`src/rtl/serial_adder.sv`:
```
// serial_adder: bit-serial WIDTH-bit adder around one full_adder slice with a registered carry
//   full_adder  : in1, in2, cin -> sum, count (carry-out)
//   serial_adder: sys_clk, sys_rst (sync, active-high), start, in1[W], in2[W], cin
//                 -> busy, done (1-cycle pulse), sum[W], count (carry-out)
module full_adder (
  input  logic in1,
  input  logic in2,
  input  logic cin,
  output logic sum,
  output logic count
);
  assign sum   = in1 ^ in2 ^ cin;
  assign count = (in1 & in2) | (cin & (in1 ^ in2));
endmodule

module serial_adder #(
  parameter int WIDTH = 8
) (
  input  logic             sys_clk,
  input  logic             sys_rst,
  input  logic             start,
  input  logic [WIDTH-1:0] in1,
  input  logic [WIDTH-1:0] in2,
  input  logic             cin,
  output logic             busy,
  output logic             done,
  output logic [WIDTH-1:0] sum,
  output logic             count
);
  localparam int CW = $clog2(WIDTH + 1);
  localparam logic [CW-1:0] LAST = CW'(WIDTH - 1);
  typedef enum logic {IDLE, RUN} state_t;
  state_t r_state, w_next;
  logic [WIDTH-1:0] r_a, r_b, r_acc, r_sum, w_acc_next;
  logic [CW-1:0] r_cnt;
  logic r_carry, r_count, r_done, w_fa_sum, w_fa_count, w_last;
  full_adder u_fa (
    .in1  (r_a[0]),
    .in2  (r_b[0]),
    .cin  (r_carry),
    .sum  (w_fa_sum),
    .count(w_fa_count)
  );
  // New bit enters at the MSB so that after WIDTH shifts bit 0 sits at the LSB.
  generate
    if (WIDTH == 1) begin : g_one
      assign w_acc_next = w_fa_sum;
    end else begin : g_many
      assign w_acc_next = {w_fa_sum, r_acc[WIDTH-1:1]};
    end
  endgenerate
  assign w_last = r_cnt == LAST;
  always_ff @(posedge sys_clk) begin
    if (sys_rst) r_state <= IDLE;
    else r_state <= w_next;
  end
  always_comb begin
    w_next = r_state == IDLE ? (start ? RUN : IDLE) : (w_last ? IDLE : RUN);
  end
  always_comb begin
    busy = r_state == RUN;
  end
  always_ff @(posedge sys_clk) begin
    if (sys_rst) begin
      r_a     <= '0;
      r_b     <= '0;
      r_acc   <= '0;
      r_carry <= 1'b0;
      r_cnt   <= '0;
      r_sum   <= '0;
      r_count <= 1'b0;
      r_done  <= 1'b0;
    end else begin
      r_done <= 1'b0;
      if (r_state == IDLE && start) begin
        r_a     <= in1;
        r_b     <= in2;
        r_carry <= cin;
        r_cnt   <= '0;
        r_acc   <= '0;
      end else if (r_state == RUN) begin
        r_a     <= r_a >> 1;
        r_b     <= r_b >> 1;
        r_acc   <= w_acc_next;
        r_carry <= w_fa_count;
        r_cnt   <= r_cnt + 1'b1;
        if (w_last) begin
          r_sum   <= w_acc_next;
          r_count <= w_fa_count;
          r_done  <= 1'b1;
        end
      end
    end
  end
  assign done  = r_done;
  assign sum   = r_sum;
  assign count = r_count;
endmodule

```
`config.mk`:
```
export PLATFORM = ihp-sg13g2
export DESIGN_NAME = serial_adder
export DESIGN_NICKNAME = d
export VERILOG_FILES = /design/src/rtl/serial_adder.sv
export SDC_FILE = /design/constraint.sdc
export NUM_CORES = 1
export LEC_CHECK = 0
export ABC_AREA = 1
export BUFFER_PORTS_ARGS = -buffer_cell sg13g2_buf_2
export CAP_MARGIN = 20
export CORE_AREA = 22 22 114 117
export CTS_CLUSTER_SIZE = 4
export DETAILED_ROUTE_END_ITERATION = 10
export DIE_AREA = 0 0 136 139
export GPL_TIMING_DRIVEN = 0
export PLACE_DENSITY_LB_ADDON = 0.2
export SLEW_MARGIN = 20
export SYNTH_ARGS = -nofsm -noshare
export SYNTH_HDL_FRONTEND = slang
export SYNTH_SLANG_ARGS = --single-unit
```
`constraint.sdc`:
```
create_clock -name sys_clk -period 1.15 [get_ports sys_clk]
set_clock_uncertainty 0.1 [all_clocks]
set_input_delay 0.115 -clock sys_clk [delete_from_list [all_inputs] [get_ports sys_clk]]
set_output_delay 0.115 -clock sys_clk [all_outputs]
set_load 0.02 [all_outputs]
```
Yosys cells after proc, flatten, opt, wreduce, memory -nomap -nowiden
Cells that the tools add are included.

word-level totals
  register bits = 40
  input bits = 20
  word-level logic and storage cells = 33

operators by class
  $add $sub $neg = 1
  eq/ne operators = 1
  mux-type cells = 10
  bitwise logic cells = 7
  reduce and logical (&&, ||, !) cells = 5

operator list
  kind                                                 count
  two-way mux 8 bit                                    4
  two-way mux 1 bit                                    6
  adder 4 x 1 -> 4 bit, second input constant          1
  equality test 4 x 3 -> 1 bit, second input constant  1
  AND reduction 3 bit                                  1
  OR reduction 3 bit                                   1
  AND 1 bit                                            2
  NOT 1 bit                                            2
  nonzero test 2 bit                                   1
  OR reduction 2 bit                                   1
  bitwise XOR 1 bit                                    2
  logical AND 1 bit                                    1
  bitwise OR 1 bit                                     1

Depth between registers and ports, before layout
Gate-level depths: netlist (run 1).

  depth in word-level cells = 5
  mapped depth = 7
  mapped depth without buffers = 5

Cells and area by module
From an unflattened synthesis (run 1), not the netlist that was laid out.

unflattened totals
  cell total of the unflattened synthesis = 184
  area, all modules = 3263.5 um^2

modules (own cells, without submodules)
  module        instances  cells an instance  area each (um^2)  sequential area each (um^2)
  serial_adder  1          173                3174.6            1910.6
  full_adder    1          11                 88.9              0.0

Least setup slack after synthesis (run 1)
OpenSTA, ideal clock, no wires.

  path type = flip-flop to flip-flop
  start point = register r_state, in the netlist busy
  end point = register r_count, in the netlist count
  arrival = 0.753 ns
  slack = 0.177 ns
  cell stages (with the launch flop) = 8
  period minus slack after synthesis = 0.973 ns
  path through = dfrbpq_1 buf_8 nand2_2 nor2b_2 nand3_1 buf_4 nand3_1 nand2_1

between the ends
  cells in the longest elaborated chain, start to end = 4

RTL lines
  item                               RTL line  source
  start, declared                    33        state_t r_state, w_next;
  start signal, assigned             55        else r_state <= w_next;
  NOT 1 bit (no line)                n/a
  logical AND 1 bit                  75        if (r_state == IDLE && start) begin
  NOT 1 bit (no line)                n/a
  AND reduction 3 bit (no line) (*)  n/a
  end signal, assigned               89        r_count <= w_fa_count;
  end, declared                      36        logic r_carry, r_count, r_done, w_fa_sum, w_fa_count, w_last;

Mark *: on every way between the ends. The rest lies on a longest branch, timed or not.
A chain may end at the register's enable or synchronous reset.

Worst setup path after layout (run 1)
  start point = register r_state, in the netlist busy
  end point = register r_b[2]

between the ends
  cells in the longest elaborated chain, start to end = 3

RTL lines
  item                                                     RTL line  source
  NOT 1 bit (no line)                                      n/a
  logical AND 1 bit                                        75
  two-way mux 8 bit or nonzero test 2 bit (tied branches)  n/a
  end signal, assigned                                     77        r_b <= in2;
  end signal, assigned                                     83        r_b <= r_b >> 1;
  end, declared                                            34        logic [WIDTH-1:0] r_a, r_b, r_acc, r_sum, w_acc_next;

Parallel ways exist; a longest one is shown, timed or not.

==> flow_metrics.env, run 1 <==
export IMPL_grt_pass1_vias=1601
export IMPL_drtIter0Drc=45
export IMPL_insertion_delay_ns=0.22
export IMPL_fin_crit_ns=1.09
export IMPL_synthToLayoutAreaGrowth_pct=36.3
export IMPL_rsz0062_at_grt="true"
export IMPL_grt_use_total=0.0471
export IMPL_status="complete, no violations"
export IMPL_cp_max_fo=8
export IMPL_endpoint_kind="flop"
export IMPL_ir_drop_mv=5.67
export IMPL_clockBufferDepth=2
export IMPL_metal4_usage=0
export IMPL_utilization=0.526
export IMPL_num_vias=1473
export IMPL_routedWlPerCell_um=20.5
export IMPL_cp_arrival_ns=1.08
export IMPL_synthCells=178
export IMPL_max_freq_ghz=0.914
export IMPL_n_antenna_cell=0
export IMPL_die_area_um2=18900
export IMPL_grt_util_metal3=0.0770
export IMPL_layout_commonest_cell="nand2_1"
export IMPL_min_period_over_period=0.952
export IMPL_grt_max_degree=9
export IMPL_wl_metal4_um=86
export IMPL_drc=0
export IMPL_syn_avg_cell_area_um2=18.0
export IMPL_cts_root_buf="buf_4"
export IMPL_setup_slack_ns=0.0554
export IMPL_core_area_um2=8320
export IMPL_drv_fanout=0
export IMPL_min_path_type="in2reg"
export IMPL_globalRouteOverflowTotal=0
export IMPL_drv_slew=0
export IMPL_drive_above_1_share=0.220
export IMPL_numPortBuffers=29
export IMPL_grt_pass1_wl_um=9710
export IMPL_start_util=0.386
export IMPL_ctsHtreeMaxLevel=3
export IMPL_synth_yosys_warnings=1
export IMPL_busiest_layer="Metal2"
export IMPL_synth_area_um2=3210
export IMPL_wl_metal2_um=3270
export IMPL_synthDistinctLibCells=24
export IMPL_antenna_left=0
export IMPL_dr_wl_metal3_um=2620
export IMPL_hold_viol_final=0
export IMPL_synth_seq_area_share=0.595
export IMPL_placed_cell_area_um2=3840
export IMPL_ys_ff_latch=39
export IMPL_die_y_um=139
export IMPL_stdcell_area_um2=4380
export IMPL_die_x_um=136
export IMPL_n_tap_cell=0
export IMPL_numCtsBuffers=9
export IMPL_crit_required_ns=1.14
export IMPL_gp_congestion=0.496
export IMPL_relSlewSlack=0.902
export IMPL_pre_cts_slack_ns=-0.385
export IMPL_metal2_usage=0.115
export IMPL_drv_cap=0
export IMPL_critical_path_class="reg2reg"
export IMPL_grt_antenna_before_repair=0
export IMPL_power_density_nw_per_um2=618
export IMPL_leakagePower_nw=273
export IMPL_drt_first_pass_iters=4
export IMPL_final_nets=312
export IMPL_clk_pin_slew_worst_paths_ns=0.04
export IMPL_finalSetupViolCount=0
export IMPL_drt_wl_total_um=5980
export IMPL_dpl_hpwl_um=4450
export IMPL_clock_sinks=39
export IMPL_layout_common_cells="nand2_1, tiehi, dfrbpq_1, buf_2, a21oi_1"
export IMPL_cts_tree="built"
export IMPL_avgViaCountPerCell=5.06
export IMPL_num_io_pins=31
export IMPL_fin_tns_setup_ns=0
export IMPL_worst_pin_slew_ns=0.246
export IMPL_row_count=24
export IMPL_worstSetupStartpointType="flop"
==> layout make-up <==
class / count / area [um2]
buffer: 10 / 176
clock buffer: 9 / 131
clock inverter: 1 / 5.44
fill: 467 / 3940
inverter: 6 / 47.2
multi-input combinational: 122 / 1070
sequential: 39 / 1910
tie: 39 / 283
timing repair buffer: 65 / 749
==> cell usage after synthesis <==
master,instances,area (um2)
xnor2_1,2,29.0
inv_1,4,21.8
nand3_1,11,99.8
buf_2,1,9.07
inv_8,1,18.1
dfrbpq_1,39,1910
nor2b_2,1,12.7
buf_16,1,45.4
nor3_2,1,16.3
nor2_2,2,21.8
nand2_1,49,356
buf_1,3,21.8
a22oi_1,17,184
buf_8,3,70.8
o21ai_1,3,27.2
a21oi_2,1,14.5
tiehi,1,7.26
a21oi_1,21,191
inv_2,1,7.26
nand2_2,2,21.8
buf_4,2,29.0
nor2b_1,2,18.1
nor3_1,2,18.1
nor2_1,8,58.1
==> metrics by stage <==
step	std cells	hold slack (ns)	power [W]
CTS	287	0.00325	0.00272
finish	291	0.0190	0.00270
detailed placement	258	0.129	0.00209
floorplan	216	0.124	0.00202
global placement	245	0.143	0.00207
global route	291	0.00486	0.00280
==> critical path, stage by stage, from the launching register on <==
cell	delay, ns
dfrbpq_2	0.19
buf_8	0.08
buf_8	0.08
nor2_2	0.08
buf_8	0.10
buf_8	0.07
buf_4	0.11
nand2_1	0.05
a21oi_1	0.10
==> registers in the layout (all words and copies together), names as in the netlist <==
name,count
r_cnt,4
r_acc,7
r_b,8
r_a,8
r_carry,1
busy,1
done,1
count,1
sum,8
==> worst paths after layout <==
check / end / depth (start not counted) / slack, ns / startpoint
setup / recovery: r_b[2] / 8 / 0.06 / busy
hold / removal: r_a[3] / 3 / 0.02 / in1[3]
setup reg to reg: r_b[2] / 8 / 0.06 / busy
hold reg to reg: count / 2 / 0.19 / count
==> logic make-up after synthesis <==
| family | count (synthesis) | synth area share |
|---|---|---|
| other cells | 1 | 0.00226 |
| buf+inv | 16 | 0.0695 |
| simple gates | 78 | 0.194 |
| compound gates | 42 | 0.130 |
| flops | 39 | 0.595 |
| xor+xnor | 2 | 0.00905 |
==> power by group <==
group	switching, W	internal, W
combinational	0.000106	0.000121
clock	0.000289	0.000289
sequential	0.0000164	0.00188
==> timing repair <==
item	4_1_cts	5_1_grt
setup buffers	5	3
pin swaps	1	1
setup endpoints to repair	37	31
endpoints found under the hold margin	13	1
hold buffers	14	1
resized for setup	17	4
==> routing by layer <==
| metal | part of all wire | vias up |
|---|---|---|
| Metal2 | 0.55 | 637 |
| Metal4 | 0.014 | 0 |
| Metal5 | 0 | - |
| Metal1 | - | 824 |
| Metal3 | 0.44 | 12 |
No activity file was read; power rests on OpenSTA's default activity.
==> run 2, diff against run 1 <==
--- a/config.mk
+++ b/config.mk
@@ -8,13 +8,14 @@
 export ABC_AREA = 1
 export BUFFER_PORTS_ARGS = -buffer_cell sg13g2_buf_2
 export CAP_MARGIN = 20
-export CORE_AREA = 22 22 114 117
+export CORE_AREA = 22 22 115 118
 export CTS_CLUSTER_SIZE = 4
 export DETAILED_ROUTE_END_ITERATION = 10
-export DIE_AREA = 0 0 136 139
+export DIE_AREA = 0 0 137 140
 export GPL_TIMING_DRIVEN = 0
 export PLACE_DENSITY_LB_ADDON = 0.2
 export SLEW_MARGIN = 20
 export SYNTH_ARGS = -nofsm -noshare
 export SYNTH_HDL_FRONTEND = slang
+export SYNTH_HIERARCHICAL = 1
 export SYNTH_SLANG_ARGS = --single-unit
==> run 2 against run 1 <==
Final area rose by 0.91%. Clock-buffer cell count is the same. Fmax shrank 0.72%. Critical path type unchanged. Critical endpoint is now r_a[4]. Largest power group unchanged. Highest routed layer unchanged.
==> flow_metrics.env, run 2 <==
export IMPL_multi_input_area_um2=1120
export IMPL_n_tap_cell=0
export IMPL_max_freq_ghz=0.907
export IMPL_start_util=0.373
export IMPL_yosysTopAreaCell="dfrbpq_1"
export IMPL_routedWlPerCell_um=21.2
export IMPL_die_x_um=137
export IMPL_clockBufferDepth=2
export IMPL_cp_max_fo=8
export IMPL_min_path_type="in2reg"
export IMPL_fillers=516
export IMPL_synth_area_um2=3260
export IMPL_status="complete, no violations"
export IMPL_gp_congestion=0.503
export IMPL_wl_metal2_um=3550
export IMPL_dp_cells=266
export IMPL_synthCells=184
export IMPL_dpl_hpwl_um=4600
export IMPL_cts_root_buf="buf_4"
export IMPL_ctsHtreeMaxLevel=3
export IMPL_drv_fanout=0
export IMPL_ys_ff_latch=39
export IMPL_drc=0
export IMPL_holdPathStages=3
export IMPL_layout_commonest_cell="nand2_1"
export IMPL_worst_pin_slew_ns=0.190
export IMPL_min_period_over_period=0.959
export IMPL_globalRouteOverflowTotal=0
export IMPL_hold_viol_final=0
export IMPL_worstPathCellList="buf_16 -> buf_8 -> nor2_2 -> buf_8 -> buf_8 -> buf_4 -> nand2_1 -> a21oi_1"
export IMPL_row_count=25
export IMPL_clk_pin_slew_worst_paths_ns=0.05
export IMPL_drv_slew=0
export IMPL_instances_no_fill=298
export IMPL_grt_pass1_vias=1632
export IMPL_fin_crit_ns=1.10
export IMPL_cp_startpoint="busy"
export IMPL_ir_drop_mv=10.9
export IMPL_grt_pass1_wl_um=10200
export IMPL_numCtsBuffers=9
export IMPL_dr_wl_metal3_um=2710
export IMPL_hp_start="sys_rst"
export IMPL_cp_arrival_ns=1.09
export IMPL_endpoint_kind="flop"
export IMPL_placed_cell_area_um2=3910
export IMPL_ys_top_cells_by_count="nand2_1, dfrbpq_1, a21oi_1, nand3_1, a22oi_1"
export IMPL_hold_ws_ns=0.0106
export IMPL_avgViaCountPerCell=5.11
export IMPL_synthToLayoutAreaGrowth_pct=35.3
export IMPL_num_io_pins=31
export IMPL_reg2reg_from="busy"
export IMPL_synth_ff_type="dfrbpq_1"
export IMPL_cts_tree="built"
export IMPL_synth_top_area_frac=0.585
export IMPL_drive_above_1_share=0.235
export IMPL_leakagePower_nw=295
export IMPL_grt_use_total=0.0484
export IMPL_grt_antenna_before_repair=0
export IMPL_relSlewSlack=0.924
export IMPL_antenna_left=0
export IMPL_synth_seq_area_share=0.585
export IMPL_crit_required_ns=1.14
export IMPL_synthTopCellsByArea="dfrbpq_1, nand2_1, a21oi_1, a22oi_1, nand3_1"
export IMPL_synth_yosys_warnings=4
export IMPL_clock_sinks=39
export IMPL_die_area_um2=19200
export IMPL_cp_top_family="buffers and inverters"
export IMPL_finalSetupViolCount=0
export IMPL_crit_slowest_cell="dfrbpq_2"
export IMPL_final_nets=319
export IMPL_die_y_um=140
export IMPL_layout_common_cells="nand2_1, tiehi, dfrbpq_1, buf_2, a21oi_1"
export IMPL_insertion_delay_ns=0.22
export IMPL_seq_area_um2=1910
export IMPL_cpMostUsedCell="buf_8"
export IMPL_worstSetupStartpointType="flop"
export IMPL_n_antenna_cell=0
export IMPL_drt_wl_total_um=6310
export IMPL_critical_path_class="reg2reg"
export IMPL_slowest_delay_ns=0.21
export IMPL_drv_cap=0
export IMPL_synthDistinctLibCells=22
export IMPL_stdcell_area_um2=4420
export IMPL_ff2ff_path_depth=8
export IMPL_drtIter0Drc=66
export IMPL_synth_most_common_cell="nand2_1"
export IMPL_num_vias=1523
export IMPL_worst_path_stages=8
export IMPL_wl_metal4_um=49
export IMPL_worstPathBufferInverterCount=5
export IMPL_core_area_um2=8750
export IMPL_numPortBuffers=30
export IMPL_drt_first_pass_iters=4
export IMPL_grt_max_degree=9
export IMPL_power_density_nw_per_um2=616
export IMPL_syn_avg_cell_area_um2=17.7
## run 2: changes by cell type after synthesis, sizes merged
| cell | change |
|---|---|
| nand3 | +8 |
| buf | -2 |
| nand2 | -3 |
| a21oi | +1 |
| inv | +4 |
| nor2b | -1 |
| xnor2 | -1 |
| o21ai | -1 |
| nor2 | +1 |
## run 2: tightest hold or removal path: stages
cell and delay [ns]:
buf_2 0.07, buf_2 0.09, a21oi_1 0.03
## run 2: logic make-up after synthesis
group,Yosys count,share of synthesized area
flip-flops,39,0.585
AND/OR/NAND/NOR,83,0.211
other,1,0.00222
AO/OA/AOI/OAI,42,0.126
XOR/XNOR,1,0.00445
buffers and inverters,18,0.0706
## run 2: through the flow
step / TNS [ns] / total power, W / setup WS, ns / utilization
floorplan: 0 / 0.00203 / 0.186 / -
global placement: 0 / 0.00208 / 0.120 / 0.435
detailed placement: -11.57 / 0.00210 / -0.423 / 0.447
CTS: 0 / 0.00273 / 0.0248 / 0.498
global route: -0.0320 / 0.00282 / -0.0137 / 0.504
finish: 0 / 0.00272 / 0.0475 / 0.504
## run 2: final timing paths
path	endpoint	slack, ns
hold reg to reg	sum[0]	0.19
setup / recovery	r_a[4]	0.05
setup reg to reg	r_a[4]	0.05
hold / removal	r_b[1]	0.01
## run 2: where the power goes
part           switching (W)  total [W]  internal (W)
combinational       0.000113   0.000235      0.000123
clock               0.000299   0.000589      0.000289
sequential         0.0000167    0.00190       0.00188
total               0.000429    0.00272       0.00229
## run 2: layer usage
layer,track usage,up-vias,part of all wire
Metal5,0,-,0
Metal4,0,0,0.0078
Metal3,0.0750,8,0.43
Metal2,0.125,659,0.56
Metal1,-,856,-
## run 2: repair_timing
| item | CTS | global route |
|---|---|---|
| gates resized for setup | 19 | 1 |
| hold buffers | 13 | 0 |
| hold endpoints to repair | 13 | 0 |
| setup buffers | 2 | 7 |
| gates cloned | 0 | 0 |
| setup endpoints to repair | 39 | 6 |
| pin swaps | 2 | 2 |
## run 2: final cells by class
class / count / area share
flip-flops and latches: 39 / 0.433
multi-input cells: 126 / 0.253
repair buffers: 66 / 0.166
tie cells: 39 / 0.0641
plain buffers: 8 / 0.0386
clock buffers: 9 / 0.0296
inverters: 10 / 0.0136
clock inverters: 1 / 0.00123
==> run 3, diff against run 2 <==
--- a/config.mk
+++ b/config.mk
@@ -8,13 +8,12 @@
 export ABC_AREA = 1
 export BUFFER_PORTS_ARGS = -buffer_cell sg13g2_buf_2
 export CAP_MARGIN = 20
-export CORE_AREA = 22 22 115 118
+export CORE_AREA = 22 22 104 107
 export CTS_CLUSTER_SIZE = 4
 export DETAILED_ROUTE_END_ITERATION = 10
-export DIE_AREA = 0 0 137 140
+export DIE_AREA = 0 0 126 129
 export GPL_TIMING_DRIVEN = 0
 export PLACE_DENSITY_LB_ADDON = 0.2
-export SLEW_MARGIN = 20
 export SYNTH_ARGS = -nofsm -noshare
 export SYNTH_HDL_FRONTEND = slang
 export SYNTH_HIERARCHICAL = 1
==> run 3 against run 2 <==
Critical path type unchanged. Combinational power hardly changed. Core utilization is 14 points higher. Worst setup slack better by 0.017 ns. Cell count is 1.7% lower.
==> flow_metrics.env, run 3 (same netlist as run 2, synthesis figures left out) <==
export IMPL_seqPwrFrac=0.699
export IMPL_p_comb_frac=0.086
export IMPL_power_switching_w=0.000424
export IMPL_drtIter0Drc=92
export IMPL_die_y_um=129
export IMPL_dpl_hpwl_um=4540
export IMPL_internal_power_w=0.00229
export IMPL_drt_wl_total_um=6290
export IMPL_drv_cap=0
export IMPL_synthToLayoutAreaGrowth_pct=34.2
export IMPL_power_density_nw_per_um2=620
export IMPL_crit_slowest_cell="dfrbpq_2"
export IMPL_worstPathBufferInverterCount=5
export IMPL_avgViaCountPerCell=5.37
export IMPL_endpoint_kind="flop"
export IMPL_numPortBuffers=30
export IMPL_clkPwrFrac=0.215
export IMPL_finalSetupViolCount=0
export IMPL_grt_pass1_wl_um=9820
export IMPL_layout_common_cells="nand2_1, tiehi, dfrbpq_1, buf_2, a21oi_1"
export IMPL_insertion_delay_ns=0.22
export IMPL_ir_drop_mv=3.49
export IMPL_rsz0062_at_grt="false"
export IMPL_cts_tree="built"
export IMPL_worst_pin_slew_ns=0.185
export IMPL_wl_metal2_um=3440
export IMPL_hold_ws_ns=0.0129
export IMPL_ctsHtreeMaxLevel=3
export IMPL_clk_pin_slew_worst_paths_ns=0.04
export IMPL_hold_viol_final=0
export IMPL_antenna_left=0
export IMPL_slowest_delay_ns=0.20
export IMPL_n_tap_cell=0
export IMPL_die_x_um=126
export IMPL_num_io_pins=31
export IMPL_fin_tns_setup_ns=0
export IMPL_setup_slack_ns=0.0647
export IMPL_cp_arrival_ns=1.09
export IMPL_layout_commonest_cell="nand2_1"
export IMPL_dr_wl_metal3_um=2660
export IMPL_leakagePower_nw=169
export IMPL_num_vias=1573
export IMPL_grt_use_total=0.0572
export IMPL_grt_antenna_before_repair=0
export IMPL_pre_cts_slack_ns=-0.383
export IMPL_globalRouteOverflowTotal=0
export IMPL_switching_share=0.156
export IMPL_cp_top_family="buffers and inverters"
export IMPL_core_area_um2=6790
export IMPL_cp_max_fo=8
export IMPL_numCtsBuffers=9
export IMPL_drc=0
export IMPL_worstPathCellList="buf_16 -> buf_8 -> nor2_2 -> buf_8 -> buf_8 -> buf_8 -> a22oi_1 -> a21oi_1"
export IMPL_min_period_over_period=0.944
export IMPL_start_util=0.481
export IMPL_crit_required_ns=1.15
export IMPL_drive_above_1_share=0.239
export IMPL_cts_root_buf="buf_4"
export IMPL_drv_slew=0
export IMPL_critical_path_class="reg2reg"
export IMPL_clock_sinks=39
export IMPL_drt_first_pass_iters=4
export IMPL_cpMostUsedCell="buf_8"
export IMPL_final_nets=314
export IMPL_fin_crit_ns=1.09
export IMPL_clockBufferDepth=2
export IMPL_relSlewSlack=0.926
export IMPL_drv_fanout=0
export IMPL_n_antenna_cell=0
export IMPL_status="complete, no violations"
export IMPL_grt_max_degree=9
export IMPL_die_area_um2=16300
export IMPL_worstSetupStartpointType="flop"
export IMPL_max_freq_ghz=0.921
export IMPL_grt_pass1_vias=1570
export IMPL_wl_metal4_um=192
export IMPL_row_count=22
export IMPL_routedWlPerCell_um=21.5
export IMPL_min_path_type="in2reg"
export IMPL_gp_congestion=0.498
-- run 3: changes by cell type in the layout (fill, tap and decap cells not counted), sizes merged --
cell         previous run  this run
buf                    70        66
dlygate4sd3            13        12
-- run 3: final timing paths --
path	startpoint	endpoint	slack (ns)	depth (start not counted)
worst max-delay path	busy	r_a[5]	0.06	8
worst min-delay path	in2[2]	r_b[2]	0.01	3
worst max register to register	busy	r_a[5]	0.06	8
worst min register to register	sum[1]	sum[1]	0.19	2
-- run 3: metal layers --
| metal | part of all wire | GRT usage |
|---|---|---|
| Metal3 | 0.42 | 0.0842 |
| Metal5 | 0 | 0 |
| Metal4 | 0.031 | 0 |
| Metal2 | 0.55 | 0.155 |
-- run 3: metrics by stage --
step | util | std cells | power (W) | area, um2
3_3_place_gp | 0.562 | 252 | 0.00208 | 3810
4_1_cts | 0.636 | 288 | 0.00271 | 4320
3_5_place_dp | 0.577 | 266 | 0.00209 | 3910
6_report | 0.645 | 293 | 0.00271 | 4380
2_1_floorplan | - | 222 | 0.00203 | 3540
5_1_grt | 0.645 | 293 | 0.00280 | 4380
-- run 3: area by class of cell --
| cell class | instances | area [um2] |
|---|---|---|
| Fill cell | 379 | 2410 |
| Sequential cell | 39 | 1910 |
| Multi-Input combinational cell | 126 | 1120 |
| Timing Repair Buffer | 61 | 699 |
| Tie cell | 39 | 283 |
| Buffer | 8 | 171 |
| Clock buffer | 9 | 131 |
| Inverter | 10 | 59.9 |
| Clock inverter | 1 | 5.44 |
-- run 3: what timing repair did --
action,4_1_cts,5_1_grt
hold buffers,11,1
endpoints found under the hold margin,9,1
setup buffers,1,4
pin swaps,2,2
setup endpoints to repair,38,11
gates resized for setup,19,2
-- run 3: worst min-delay path, cell delays in order --
cell	delay [ns]
buf_2	0.06
a22oi_1	0.07
a21oi_1	0.06
-- run 3: power groups by stage --
stage               sequential [W]  combinational, W  clock [W]
global placement           0.00192          0.000163          0
detailed placement         0.00192          0.000177          0
CTS                        0.00190          0.000218   0.000600
floorplan                  0.00191          0.000113          0
finish                     0.00190          0.000233   0.000583
global route               0.00190          0.000254   0.000646
